## src/rtl/stream_rr_arbiter_if.sv

```systemverilog
// Stream bundle between NumInputs packet requesters and one shared output.
// The slave modport is the arbiter's view. The master modport is the view of
// the surrounding environment: it drives the requesters and the downstream ready.
interface stream_rr_arbiter_if #(
   parameter int NumInputs = 4,
   parameter int DataBits  = 16,
   parameter int SelBits   = 2
);
   logic [NumInputs-1:0]          in_valid;
   logic [NumInputs-1:0]          in_ready;
   logic [NumInputs*DataBits-1:0] in_data;
   logic [NumInputs-1:0]          in_last;
   logic                          out_valid;
   logic                          out_ready;
   logic [DataBits-1:0]           out_data;
   logic                          out_last;
   logic [SelBits-1:0]            out_sel;

   modport slave (
      input  in_valid, in_data, in_last, out_ready,
      output in_ready, out_valid, out_data, out_last, out_sel
   );

   modport master (
      output in_valid, in_data, in_last, out_ready,
      input  in_ready, out_valid, out_data, out_last, out_sel
   );
endinterface

```

## src/rtl/stream_rr_arbiter.sv

```systemverilog
// Round-robin packet arbiter: several packet streams share one output.
// A grant is held from the first beat of a packet until its last beat
// transfers, so packets never interleave. Each packet costs one arbitration
// bubble in IDLE. Within a packet, data passes straight through.
module stream_rr_arbiter #(
   parameter int NumInputs = 4,
   parameter int DataBits  = 16,
   parameter int SelBits   = 2
) (
   input  logic               clk,
   input  logic               rst,
   stream_rr_arbiter_if.slave bus
);

   typedef enum logic {
      ST_IDLE   = 1'b0,
      ST_LOCKED = 1'b1
   } state_t;

   // Pointer reset value makes input 0 the first choice after reset.
   localparam logic [SelBits-1:0] PtrRst = SelBits'(NumInputs - 1);

   state_t             state_q, state_d;
   logic [SelBits-1:0] grant_q, grant_d;
   logic [SelBits-1:0] ptr_q, ptr_d;

   logic [DataBits-1:0]  data_arr [NumInputs];
   logic                 out_valid_c;
   logic                 out_last_c;
   logic [DataBits-1:0]  out_data_c;
   logic [NumInputs-1:0] in_ready_c;
   logic                 xfer_last;

   // The first requester found when searching ptr+1, ptr+2, ... (wrapping)
   // wins. The loop runs from the farthest candidate to the nearest one, so
   // the nearest requester is written last and takes priority. The input
   // just served (ptr itself) therefore comes last.
   function automatic logic [SelBits-1:0] rr_pick(
      input logic [NumInputs-1:0] req,
      input logic [SelBits-1:0]   ptr
   );
      logic [SelBits-1:0] pick;
      logic [SelBits-1:0] idx;
      pick = ptr;
      for (int k = NumInputs; k >= 1; k--) begin
         idx = SelBits'((int'(ptr) + k) % NumInputs);
         if (req[idx]) begin
            pick = idx;
         end
      end
      return pick;
   endfunction

   for (genvar g = 0; g < NumInputs; g++) begin : g_unpack
      assign data_arr[g] = bus.in_data[g*DataBits +: DataBits];
   end

   // Output mux follows the registered grant. Handshakes open only while locked.
   // in_ready depends only on state and out_ready, never on in_valid.
   always_comb begin
      out_valid_c = 1'b0;
      in_ready_c  = '0;
      out_data_c  = data_arr[grant_q];
      out_last_c  = bus.in_last[grant_q];
      if (state_q == ST_LOCKED) begin
         out_valid_c         = bus.in_valid[grant_q];
         in_ready_c[grant_q] = bus.out_ready;
      end
   end

   assign xfer_last = out_valid_c & bus.out_ready & out_last_c;

   // Next state: arbitrate in IDLE, and release the grant after the last beat transfers.
   always_comb begin
      state_d = state_q;
      grant_d = grant_q;
      ptr_d   = ptr_q;
      unique case (state_q)
         ST_IDLE: begin
            if (|bus.in_valid) begin
               grant_d = rr_pick(bus.in_valid, ptr_q);
               state_d = ST_LOCKED;
            end
         end
         ST_LOCKED: begin
            if (xfer_last) begin
               ptr_d   = grant_q;
               state_d = ST_IDLE;
            end
         end
         default: begin
            state_d = ST_IDLE;
         end
      endcase
   end

   // Control registers. A reset abandons any packet in flight.
   always_ff @(posedge clk) begin
      if (rst) begin
         state_q <= ST_IDLE;
         grant_q <= '0;
         ptr_q   <= PtrRst;
      end else begin
         state_q <= state_d;
         grant_q <= grant_d;
         ptr_q   <= ptr_d;
      end
   end

   assign bus.out_valid = out_valid_c;
   assign bus.out_data  = out_data_c;
   assign bus.out_last  = out_last_c;
   assign bus.out_sel   = grant_q;
   assign bus.in_ready  = in_ready_c;

endmodule

```

## src/flat_wrapper.sv

```systemverilog
// flat-port wrapper written by rule: the top's interface ports become plain ports
module stream_rr_arbiter_flat 
#(
   parameter int NumInputs = 4,
   parameter int DataBits  = 16,
   parameter int SelBits   = 2
)
  (clk, rst, bus_in_valid, bus_in_data, bus_in_last, bus_out_ready, bus_in_ready, bus_out_valid, bus_out_data, bus_out_last, bus_out_sel);
  stream_rr_arbiter_if #(.NumInputs(NumInputs), .DataBits(DataBits), .SelBits(SelBits)) bus_i ();
  input  logic clk;
  input  logic rst;
  input wire logic [$bits(bus_i.in_valid)-1:0] bus_in_valid;
  input wire logic [$bits(bus_i.in_data)-1:0] bus_in_data;
  input wire logic [$bits(bus_i.in_last)-1:0] bus_in_last;
  input wire logic [$bits(bus_i.out_ready)-1:0] bus_out_ready;
  output wire logic [$bits(bus_i.in_ready)-1:0] bus_in_ready;
  output wire logic [$bits(bus_i.out_valid)-1:0] bus_out_valid;
  output wire logic [$bits(bus_i.out_data)-1:0] bus_out_data;
  output wire logic [$bits(bus_i.out_last)-1:0] bus_out_last;
  output wire logic [$bits(bus_i.out_sel)-1:0] bus_out_sel;
  assign bus_i.in_valid = bus_in_valid;
  assign bus_i.in_data = bus_in_data;
  assign bus_i.in_last = bus_in_last;
  assign bus_i.out_ready = bus_out_ready;
  assign bus_in_ready = bus_i.in_ready;
  assign bus_out_valid = bus_i.out_valid;
  assign bus_out_data = bus_i.out_data;
  assign bus_out_last = bus_i.out_last;
  assign bus_out_sel = bus_i.out_sel;
  stream_rr_arbiter #(.NumInputs(NumInputs), .DataBits(DataBits), .SelBits(SelBits)) u_core (.clk(clk), .rst(rst), .bus(bus_i));
endmodule
```

## config.mk

```make
export PLATFORM = ihp-sg13g2
export DESIGN_NAME = stream_rr_arbiter_flat
export DESIGN_NICKNAME = d
export VERILOG_FILES = /design/src/rtl/stream_rr_arbiter_if.sv /design/src/rtl/stream_rr_arbiter.sv /design/src/flat_wrapper.sv
export SDC_FILE = /design/constraint.sdc
export NUM_CORES = 1
export LEC_CHECK = 0
export ABC_AREA = 0
export BUFFER_PORTS_ARGS = -buffer_cell sg13g2_buf_2
export CORE_UTILIZATION = 34
export CTS_BUF_LIST = sg13g2_buf_2 sg13g2_buf_4 sg13g2_buf_8
export DETAILED_ROUTE_END_ITERATION = 7
export PLACE_DENSITY = 0.78
export SLEW_MARGIN = 5
export SYNTH_ARGS = -nofsm -noshare
export SYNTH_HDL_FRONTEND = slang
export SYNTH_SLANG_ARGS = --single-unit
export TNS_END_PERCENT = 50
```

## constraint.sdc

```tcl
create_clock -name clk -period 0.8 [get_ports clk]
set_input_delay 0.12 -clock clk [delete_from_list [all_inputs] [get_ports clk]]
set_output_delay 0.12 -clock clk [all_outputs]
set_load 0.005 [all_outputs]
```

# Word level (Yosys, flattened, before mapping)
# Index checks and enable logic that the tools add are counted.
[op_classes]
n_addsub = 4
mul = 0
div_mod_pow = 0
order_cmp = 7
n_eq_ne = 0
n_shift = 0
mux = 26
bitwise_logic = 5
reduce_logical = 4
[op_table]
columns = ["cell", "n"]
rows = [
  ["$bmux 16 s2", 1],
  ["$mux 16", 2],
  ["$lt 2x3->1 const B", 5],
  ["$bmux 1 s2", 6],
  ["$mux 1", 10],
  ["$mux 2", 4],
  ["$add 2x1->2 const B", 2],
  ["$add 2x2->2 const B", 2],
  ["$and 4x4->4", 1],
  ["$mux 4", 1],
  ["$reduce_and 2->1", 2],
  ["$reduce_or 4->1", 1],
  ["$ge 3x3->1 const B", 1],
  ["$not 2->3", 1],
  ["$and 1x1->1", 2],
  ["$demux 1 s2", 1],
  ["$ge 2x1->1 const B", 1],
  ["$pmux 1 s2", 1],
  ["$logic_and 1x1->1", 1],
  ["$not 1->1", 1],
]
[word_totals]
ff_bits = 5
latchBits = 0
ram_bits = 0
rom_bits = 0
out_inout_bits = 24
word_cells = 49
mem_count = 0

# Longest topological paths before layout
# Gate-level depths: netlist of run 1.
[logic_depth]
depth_word = 7
mapped_depth = 5

# Least setup slack after synthesis of run 1
# Ideal clock, no wire load.
[synth_timing]
kind = "reg-to-reg"
start = "register u_core.grant_q[1] (netlist: u_core.bus.out_sel[1])"
end = "register u_core.ptr_q[0]"
setup_time_ns = 0.122
arrival_ns = 0.765
required_ns = 0.678
slack_ns = -0.087
stages_incl_launch_ff = 6
n_path_buf = 1
synth_period_minus_slack_ns = 0.887
cell_sequence = "dfrbpq_1 > buf_8 > nand3b_1 > nand2b_1 > a21oi_2 > mux2_1"
[synth_between]
elab_chain_len = 6
[synth_lines]
columns = ["item", "line", "text"]
rows = [
  ["from (decl)", "stream_rr_arbiter.sv:24", "logic [SelBits-1:0] grant_q, grant_d;"],
  ["from (signal assigned)", "stream_rr_arbiter.sv:105", "grant_q <= grant_d;"],
  ["$bmux 1 s2", "stream_rr_arbiter.sv:66", "out_valid_c = bus.in_valid[grant_q];"],
  ["$mux 1 (not written as such)", "stream_rr_arbiter.sv:66", ""],
  ["$mux 1", "stream_rr_arbiter.sv:65", "if (state_q == ST_LOCKED) begin"],
  ["$and 1x1->1", "stream_rr_arbiter.sv:71", "assign xfer_last = out_valid_c & bus.out_ready & out_last_c;"],
  ["$and 1x1->1 *", "stream_rr_arbiter.sv:71", ""],
  ["$reduce_and 2->1 (no line) *", "n/a", ""],
  ["to (signal assigned)", "stream_rr_arbiter.sv:102", "ptr_q <= PtrRst;"],
  ["to (signal assigned)", "stream_rr_arbiter.sv:106", "ptr_q <= ptr_d;"],
  ["to (decl)", "stream_rr_arbiter.sv:25", "logic [SelBits-1:0] ptr_q, ptr_d;"],
]
# Mark *: on every way between the ends. The rest lies on a longest branch, timed or not. The select of a mux whose other input is x is not followed.
# A chain may end at the register's enable or synchronous reset.

# Final worst setup path of run 1
[layout_timing]
start = "register u_core.grant_q[1] (netlist: u_core.bus.out_sel[1])"
end = "output bus_out_data[1]"
[layout_between]
elab_chain_len = 4
[layout_lines]
columns = ["item", "line", "text"]
rows = [
  ["$not 2->3 (not written as such)", "stream_rr_arbiter.sv:63", "out_data_c = data_arr[grant_q];"],
  ["$bmux 16 s2", "stream_rr_arbiter.sv:63", ""],
  ["$mux 16 (not written as such) (2 in a row)", "stream_rr_arbiter.sv:63", ""],
  ["to (decl)", "flat_wrapper.sv:18", "output wire logic [$bits(bus_i.out_data)-1:0] bus_out_data;"],
]
# Every way passes these cells. The select of a mux whose other input is x is not followed.

==> reports/qor.yml, run 1 <==
status:
  status: "finished, violations left"
  failed_checks: "setup timing"
detailed_routing:
  vias_per_cell: 5.27
  detail-route-antenna-nets: 0
  drc_errors: 0
  wire_per_inst_um: 29.3
  num_vias: 1069
  drt_iter0_markers: 36
  totalWireLength_um: 5950
  drt_first_pass_iters: 4
placement:
  place_congestion: 0.601
  placed_cells: 193
  hpwl_um: 5370
  io_buffer_count: 98
  place_ws_ns: -0.134
  placement.cell_area_mm2: 0.00242
die:
  row_count: 16
  die_height_um: 99.6
  die_w_um: 99.6
  tap_cells: 0
  start_util: 0.365
  dieArea_mm2: 0.00992
  num_io_pins: 99
  core_area_mm2: 0.00389
synthesis:
  synthesis.area_mm2: 0.00142
  syn_inst: 75
  ys.warnings.count: 1
  ys_seq_area_frac: 0.173
  ys_ff_latch: 5
  synth_cell_types: 20
  postSynthAreaPerCell_um2: 18.9
critical_path:
  cp-start-kind: "flip-flop"
  reg2reg_slack_ns: -0.15
  r2r_cells: 4
  crit_path_end_kind: "primary output"
  r2r_end: "u_core.ptr_q[0]"
  worstPathArrival_ns: 0.85
  required_ns: 0.68
  crit_type: "reg2out"
  rr_startpoint: "u_core.bus.out_sel[1]"
  cp_max_fo: 8
clock_network:
  hold_buffers: 0
  cts.clk_slew.worst_paths_ns: 0.04
  cts_root_buffer: "buf_2"
  clock_path_buffers: 2
  clock_sinks: 5
  cts-buffers-inserted: 3
  cts_tree: "done"
  cts.htree.levels: 1
  worstSkewPairLatency_ns: 0.14
timing:
  hold_violations: 0
  rsz0062_at_grt: "yes"
  tns_ns: -3.44
  fmaxAchievable_ghz: 1.03
  fin_ws_ns: -0.173
  hold-worst-slack_ns: 0.115
  max_slew_margin: 0.909
  min_period_ns: 0.973
  slew_viol_final: 0
  setup_violations: 25
  worst_slew_pin_slew_ns: 0.228
  drv_fanout: 0
  skew_ns: 0.00377
  timing.final.crit_share: 1.22
run:
  drv_cap: 0
finish:
  nNetsFinal: 279
  fin_area_mm2: 0.00259
  drive_gt1_frac: 0.567
  syn2layout_area_growth_pct: 82.4
  n_antenna_cell: 0
  instances_no_fill: 203
min_path:
  worst_hold_path_type: "in2reg"
  min_path_cells: 2
  hold_start: "rst"
  worstHoldEndpoint: "u_core.bus.out_sel[1]"
grt:
  grt_pass1_wl_um: 8120
  first_global_vias: 1133
  grt_antenna_before_repair: 0
  globalRouteOverflowTotal: 0
  grt_max_degree: 9
  grt.total_usage: 0.0768
pwr:
  ir_drop_mv: 7.93
  power_density_mw_per_mm2: 504
  p_leak_nw: 103
## per-layer routing
metal / vias to the layer above / part of all wire / track usage / routed length [um]
Metal5: - / 0 / 0 / 0
Metal3: 22 / 0.39 / 0.106 / 2340
Metal2: 486 / 0.59 / 0.215 / 3500
Metal1: 561 / - / - / -
Metal4: 0 / 0.017 / 0 / 100
## repair_timing
item | CTS | global route
setup buffers | 6 | 0
endpoints found under the hold margin | 0 | 0
gates resized for setup | 14 | 3
pin swaps | 1 | 1
endpoints found under the setup margin | 25 | 28
## layout make-up
type	instances	area, um^2
clock inverter	1	5.44
timing repair buffer	125	1170
clock buffer	3	27.2
fill	199	1300
multi-input combinational	58	1070
tie	5	36.3
sequential	5	249
inverter	6	32.7
## synthesized netlist by cell type, drive strengths merged
library cell	instances	share of area
inv	6	0.023
nand2b	5	0.032
buf	5	0.056
mux4	17	0.46
nand2	4	0.020
nor2	8	0.041
mux2	4	0.051
dfrbpq	5	0.17
nand3b	2	0.018
o21ai	4	0.026
nand3	2	0.013
a221oi	1	0.010
a21oi	5	0.036
or2	4	0.026
tiehi	1	0.0051
nor3	1	0.0064
nor4	1	0.0077
## cells in the final DEF, fill, tap and decap left out
cell	n
dfrbpq_2	2
buf_2	104
nor3_1	1
nand2_1	4
tiehi	5
o21ai_1	4
nand2b_1	5
dfrbpq_1	3
mux2_1	4
nor2_1	5
or2_1	4
mux4_1	17
a21oi_1	4
nor4_1	1
a221oi_1	1
nor2_2	3
nand3b_1	2
buf_1	19
nand3_1	2
inv_1	7
buf_8	5
a21oi_2	1
## flip-flops by register name (all words and copies together) (netlist names)
register and flops:
u_core.bus.out_sel 2, u_core.ptr_q 2, u_core.state_q 1
## stage by stage
step           power, mW  utilization
2_1_floorplan      0.780            -
3_3_place_gp        1.08        0.621
3_5_place_dp        1.10        0.621
4_1_cts             1.30        0.660
5_1_grt             1.38        0.665
6_report            1.30        0.665
## report_power, final
group	internal [mW]	switching [mW]	total [mW]
clock network	0.0773	0.0629	0.140
registers	0.364	0.0277	0.392
logic	0.498	0.275	0.773
## worst max path at each step
stage	start	cells after the start	end	slack, ns
6_report	u_core.bus.out_sel[1]	3	bus_out_data[1]	-0.17
5_1_grt	u_core.bus.out_sel[1]	3	bus_out_data[1]	-0.22
4_1_cts	u_core.bus.out_sel[1]	3	bus_out_data[1]	-0.17
3_5_place_dp	u_core.bus.out_sel[0]	4	bus_out_data[5]	-0.13
3_3_place_gp	u_core.bus.out_sel[0]	4	bus_out_data[15]	-0.1
2_1_floorplan	u_core.bus.out_sel[1]	5	u_core.ptr_q[0]	-0.07
## critical path, stage by stage, from the launching register on
cell      delay, ns
dfrbpq_2       0.26
buf_8          0.13
mux4_1         0.23
buf_2          0.09
## cells by family (layout without fill, tap and decap cells)
logic type | after synthesis | after routing | synth area share
muxes | 21 | 21 | 0.508
AOI/OAI and AO/OA | 10 | 10 | 0.0716
and+or+nand+nor | 27 | 27 | 0.164
DFF | 5 | 5 | 0.173
buffers and inverters | 11 | 135 | 0.0793
other | 1 | 5 | 0.00512
Note: power is estimated with default switching activity, not from simulation.
==> run 2: changes to the inputs <==
--- a/config.mk
+++ b/config.mk
@@ -11,6 +11,7 @@
 export CTS_BUF_LIST = sg13g2_buf_2 sg13g2_buf_4 sg13g2_buf_8
 export DETAILED_ROUTE_END_ITERATION = 7
 export PLACE_DENSITY = 0.78
+export SETUP_SLACK_MARGIN = 0.1
 export SLEW_MARGIN = 5
 export SYNTH_ARGS = -nofsm -noshare
 export SYNTH_HDL_FRONTEND = slang
==> constraint.sdc (replaced) <==
create_clock -name clk -period 0.8 [get_ports clk]
set_input_delay 0.04 -clock clk [delete_from_list [all_inputs] [get_ports clk]]
set_output_delay 0.04 -clock clk [all_outputs]
set_load 0.005 [all_outputs]
==> reports/qor.yml, run 2 (same netlist as run 1, synthesis figures left out) <==
die:
  die_w_um: 99.6  # unchanged
  num_io_pins: 99  # unchanged
  start_util: 0.365  # unchanged
  tap_cells: 0  # unchanged
  die_height_um: 99.6  # unchanged
  row_count: 16  # unchanged
  core_area_mm2: 0.00389  # unchanged
  dieArea_mm2: 0.00992  # unchanged
finish:
  layout_commonest_cell: "buf_2"  # unchanged
  nNetsFinal: 267  # was 279
  fin_area_mm2: 0.00253  # was 0.00259 mm^2
  drive_gt1_frac: 0.618  # was 0.567
  n_antenna_cell: 0  # unchanged
  final_cell_mix: "106 x buf_2, 17 x mux4_1, 7 x inv_1"  # was 104 x buf_2, 19 x buf_1, 17 x mux4_1
  syn2layout_area_growth_pct: 78.5  # was 82.4%
  fillCellCount: 189  # was 199
detailed_routing:
  drc_errors: 0  # unchanged
  metal4_length_um: 92  # was 100 um
  detail-route-antenna-nets: 0  # unchanged
  drt_iter0_markers: 85  # was 36
  totalWireLength_um: 5460  # was 5950 um
  vias_per_cell: 5.25  # was 5.27
  metal2_length_um: 2750  # was 3500 um
  wire_per_inst_um: 28.6  # was 29.3 um
  drt_first_pass_iters: 4  # unchanged
  num_vias: 1003  # was 1069
  wl_metal3_um: 2620  # was 2340 um
critical_path:
  reg2reg_slack_ns: -0.07  # was -0.15 ns
  cp-start-kind: "flip-flop"  # unchanged
  crit_end: "bus_out_data[14]"  # was bus_out_data[1]
  r2r_cells: 4  # unchanged
  r2r_end: "u_core.ptr_q[0]"  # unchanged
  critPathLaunch: "u_core.bus.out_sel[1]"  # unchanged
  crit_path_end_kind: "primary output"  # unchanged
  required_ns: 0.76  # was 0.68 ns
  crit_type: "reg2out"  # unchanged
  rr_startpoint: "u_core.bus.out_sel[1]"  # unchanged
  worstPathArrival_ns: 0.86  # was 0.85 ns
  cp_max_fo: 8  # unchanged
placement:
  placement.cell_area_mm2: 0.00239  # was 0.00242 mm^2
  io_buffer_count: 98  # unchanged
  hpwl_um: 5020  # was 5370 um
  place_congestion: 0.481  # was 0.601
  place_ws_ns: -0.0628  # was -0.134 ns
timing:
  max_slew_margin: 0.901  # was 0.909
  fmaxAchievable_ghz: 1.11  # was 1.03 GHz
  min_period_ns: 0.902  # was 0.973 ns
  hold-worst-slack_ns: 0.0324  # was 0.115 ns
  drv_fanout: 0  # unchanged
  hold_violations: 0  # unchanged
  slew_viol_final: 0  # unchanged
  rsz0062_at_grt: "yes"  # unchanged
  timing.final.crit_share: 1.13  # was 1.22
  fin_ws_ns: -0.102  # was -0.173 ns
  worst_slew_pin_slew_ns: 0.247  # was 0.228 ns
  skew_ns: 0.00479  # was 0.00377 ns
  setup_violations: 21  # was 25
pwr:
  ir_drop_mv: 8.95  # was 7.93 mV
  power_density_mw_per_mm2: 510  # was 504 mW/mm^2
  p_leak_nw: 110  # was 103 nW
  p_total_mw: 1.29  # was 1.30 mW
min_path:
  worst_hold_path_type: "in2reg"  # unchanged
run:
  drv_cap: 0  # unchanged
grt:
  grt_pass1_wl_um: 7690  # was 8120 um
  grt_max_degree: 9  # unchanged
  first_global_vias: 1073  # was 1133
  grt.total_usage: 0.0718  # was 0.0768
  globalRouteOverflowTotal: 0  # unchanged
  grt_antenna_before_repair: 0  # unchanged
clock_network:
  clock_path_buffers: 2  # unchanged
  clock_sinks: 5  # unchanged
  cts.htree.levels: 1  # unchanged
  worstSkewPairLatency_ns: 0.14  # about the same
  cts.clk_slew.worst_paths_ns: 0.04  # about the same
  cts_tree: "done"  # unchanged
  cts_root_buffer: "buf_2"  # unchanged
  cts-buffers-inserted: 3  # unchanged
status:
  status: "finished, violations left"  # unchanged
  failed_checks: "setup timing"  # unchanged
run 2: worst min path at each step:
stage | from | end | slack [ns] | cells after the start
2_1_floorplan | rst | u_core.bus.out_sel[1] | 0.09 | 1
3_3_place_gp | rst | u_core.bus.out_sel[1] | 0.18 | 2
3_5_place_dp | rst | u_core.bus.out_sel[1] | 0.18 | 2
4_1_cts | rst | u_core.bus.out_sel[1] | 0.03 | 2
5_1_grt | rst | u_core.bus.out_sel[1] | 0.03 | 2
6_report | rst | u_core.bus.out_sel[1] | 0.03 | 2
run 2: power by group:
| part | switching, mW | internal (mW) |
|---|---|---|
| clock network | 0.0625 | 0.0773 |
| registers | 0.0233 | 0.364 |
| logic | 0.265 | 0.500 |
| total | 0.351 | 0.941 |
run 2: area by class of cell:
class / count / area, um^2 / share of cell area
timing repair buffer: 113 / 1120 / 0.441
multi-input combinational: 58 / 1070 / 0.420
sequential: 5 / 249 / 0.0981
tie: 5 / 36.3 / 0.0143
inverter: 6 / 32.7 / 0.0129
clock buffer: 3 / 27.2 / 0.0107
clock inverter: 1 / 5.44 / 0.00215
run 2: timing repair:
action | CTS | global route
pin swaps | 1 | 0
setup buffers | 1 | 0
resized for setup | 11 | 8
hold buffers | 0 | 0
endpoints found under the setup margin | 28 | 27
run 2: critical path: stages (launching register included):
cell and delay, ns:
dfrbpq_2 0.23, buf_8 0.10, buf_16 0.08, mux4_1 0.23, buf_2 0.09
run 2: per-stage QoR:
| step | cells | TNS (ns) | utilization |
|---|---|---|---|
| CTS | 191 | -1.57 | 0.642 |
| global route | 191 | -2.42 | 0.651 |
| global placement | 186 | -0.389 | 0.614 |
| detailed placement | 186 | -0.765 | 0.614 |
| finish | 191 | -1.24 | 0.651 |
| floorplan | 79 | -0.138 | - |
run 2: routing by layer:
layer / part of all wire / track usage / vias up
Metal1: - / - / 538
Metal2: 0.50 / 0.186 / 444
Metal3: 0.48 / 0.110 / 21
Metal4: 0.017 / 0 / 0
Metal5: 0 / 0 / -
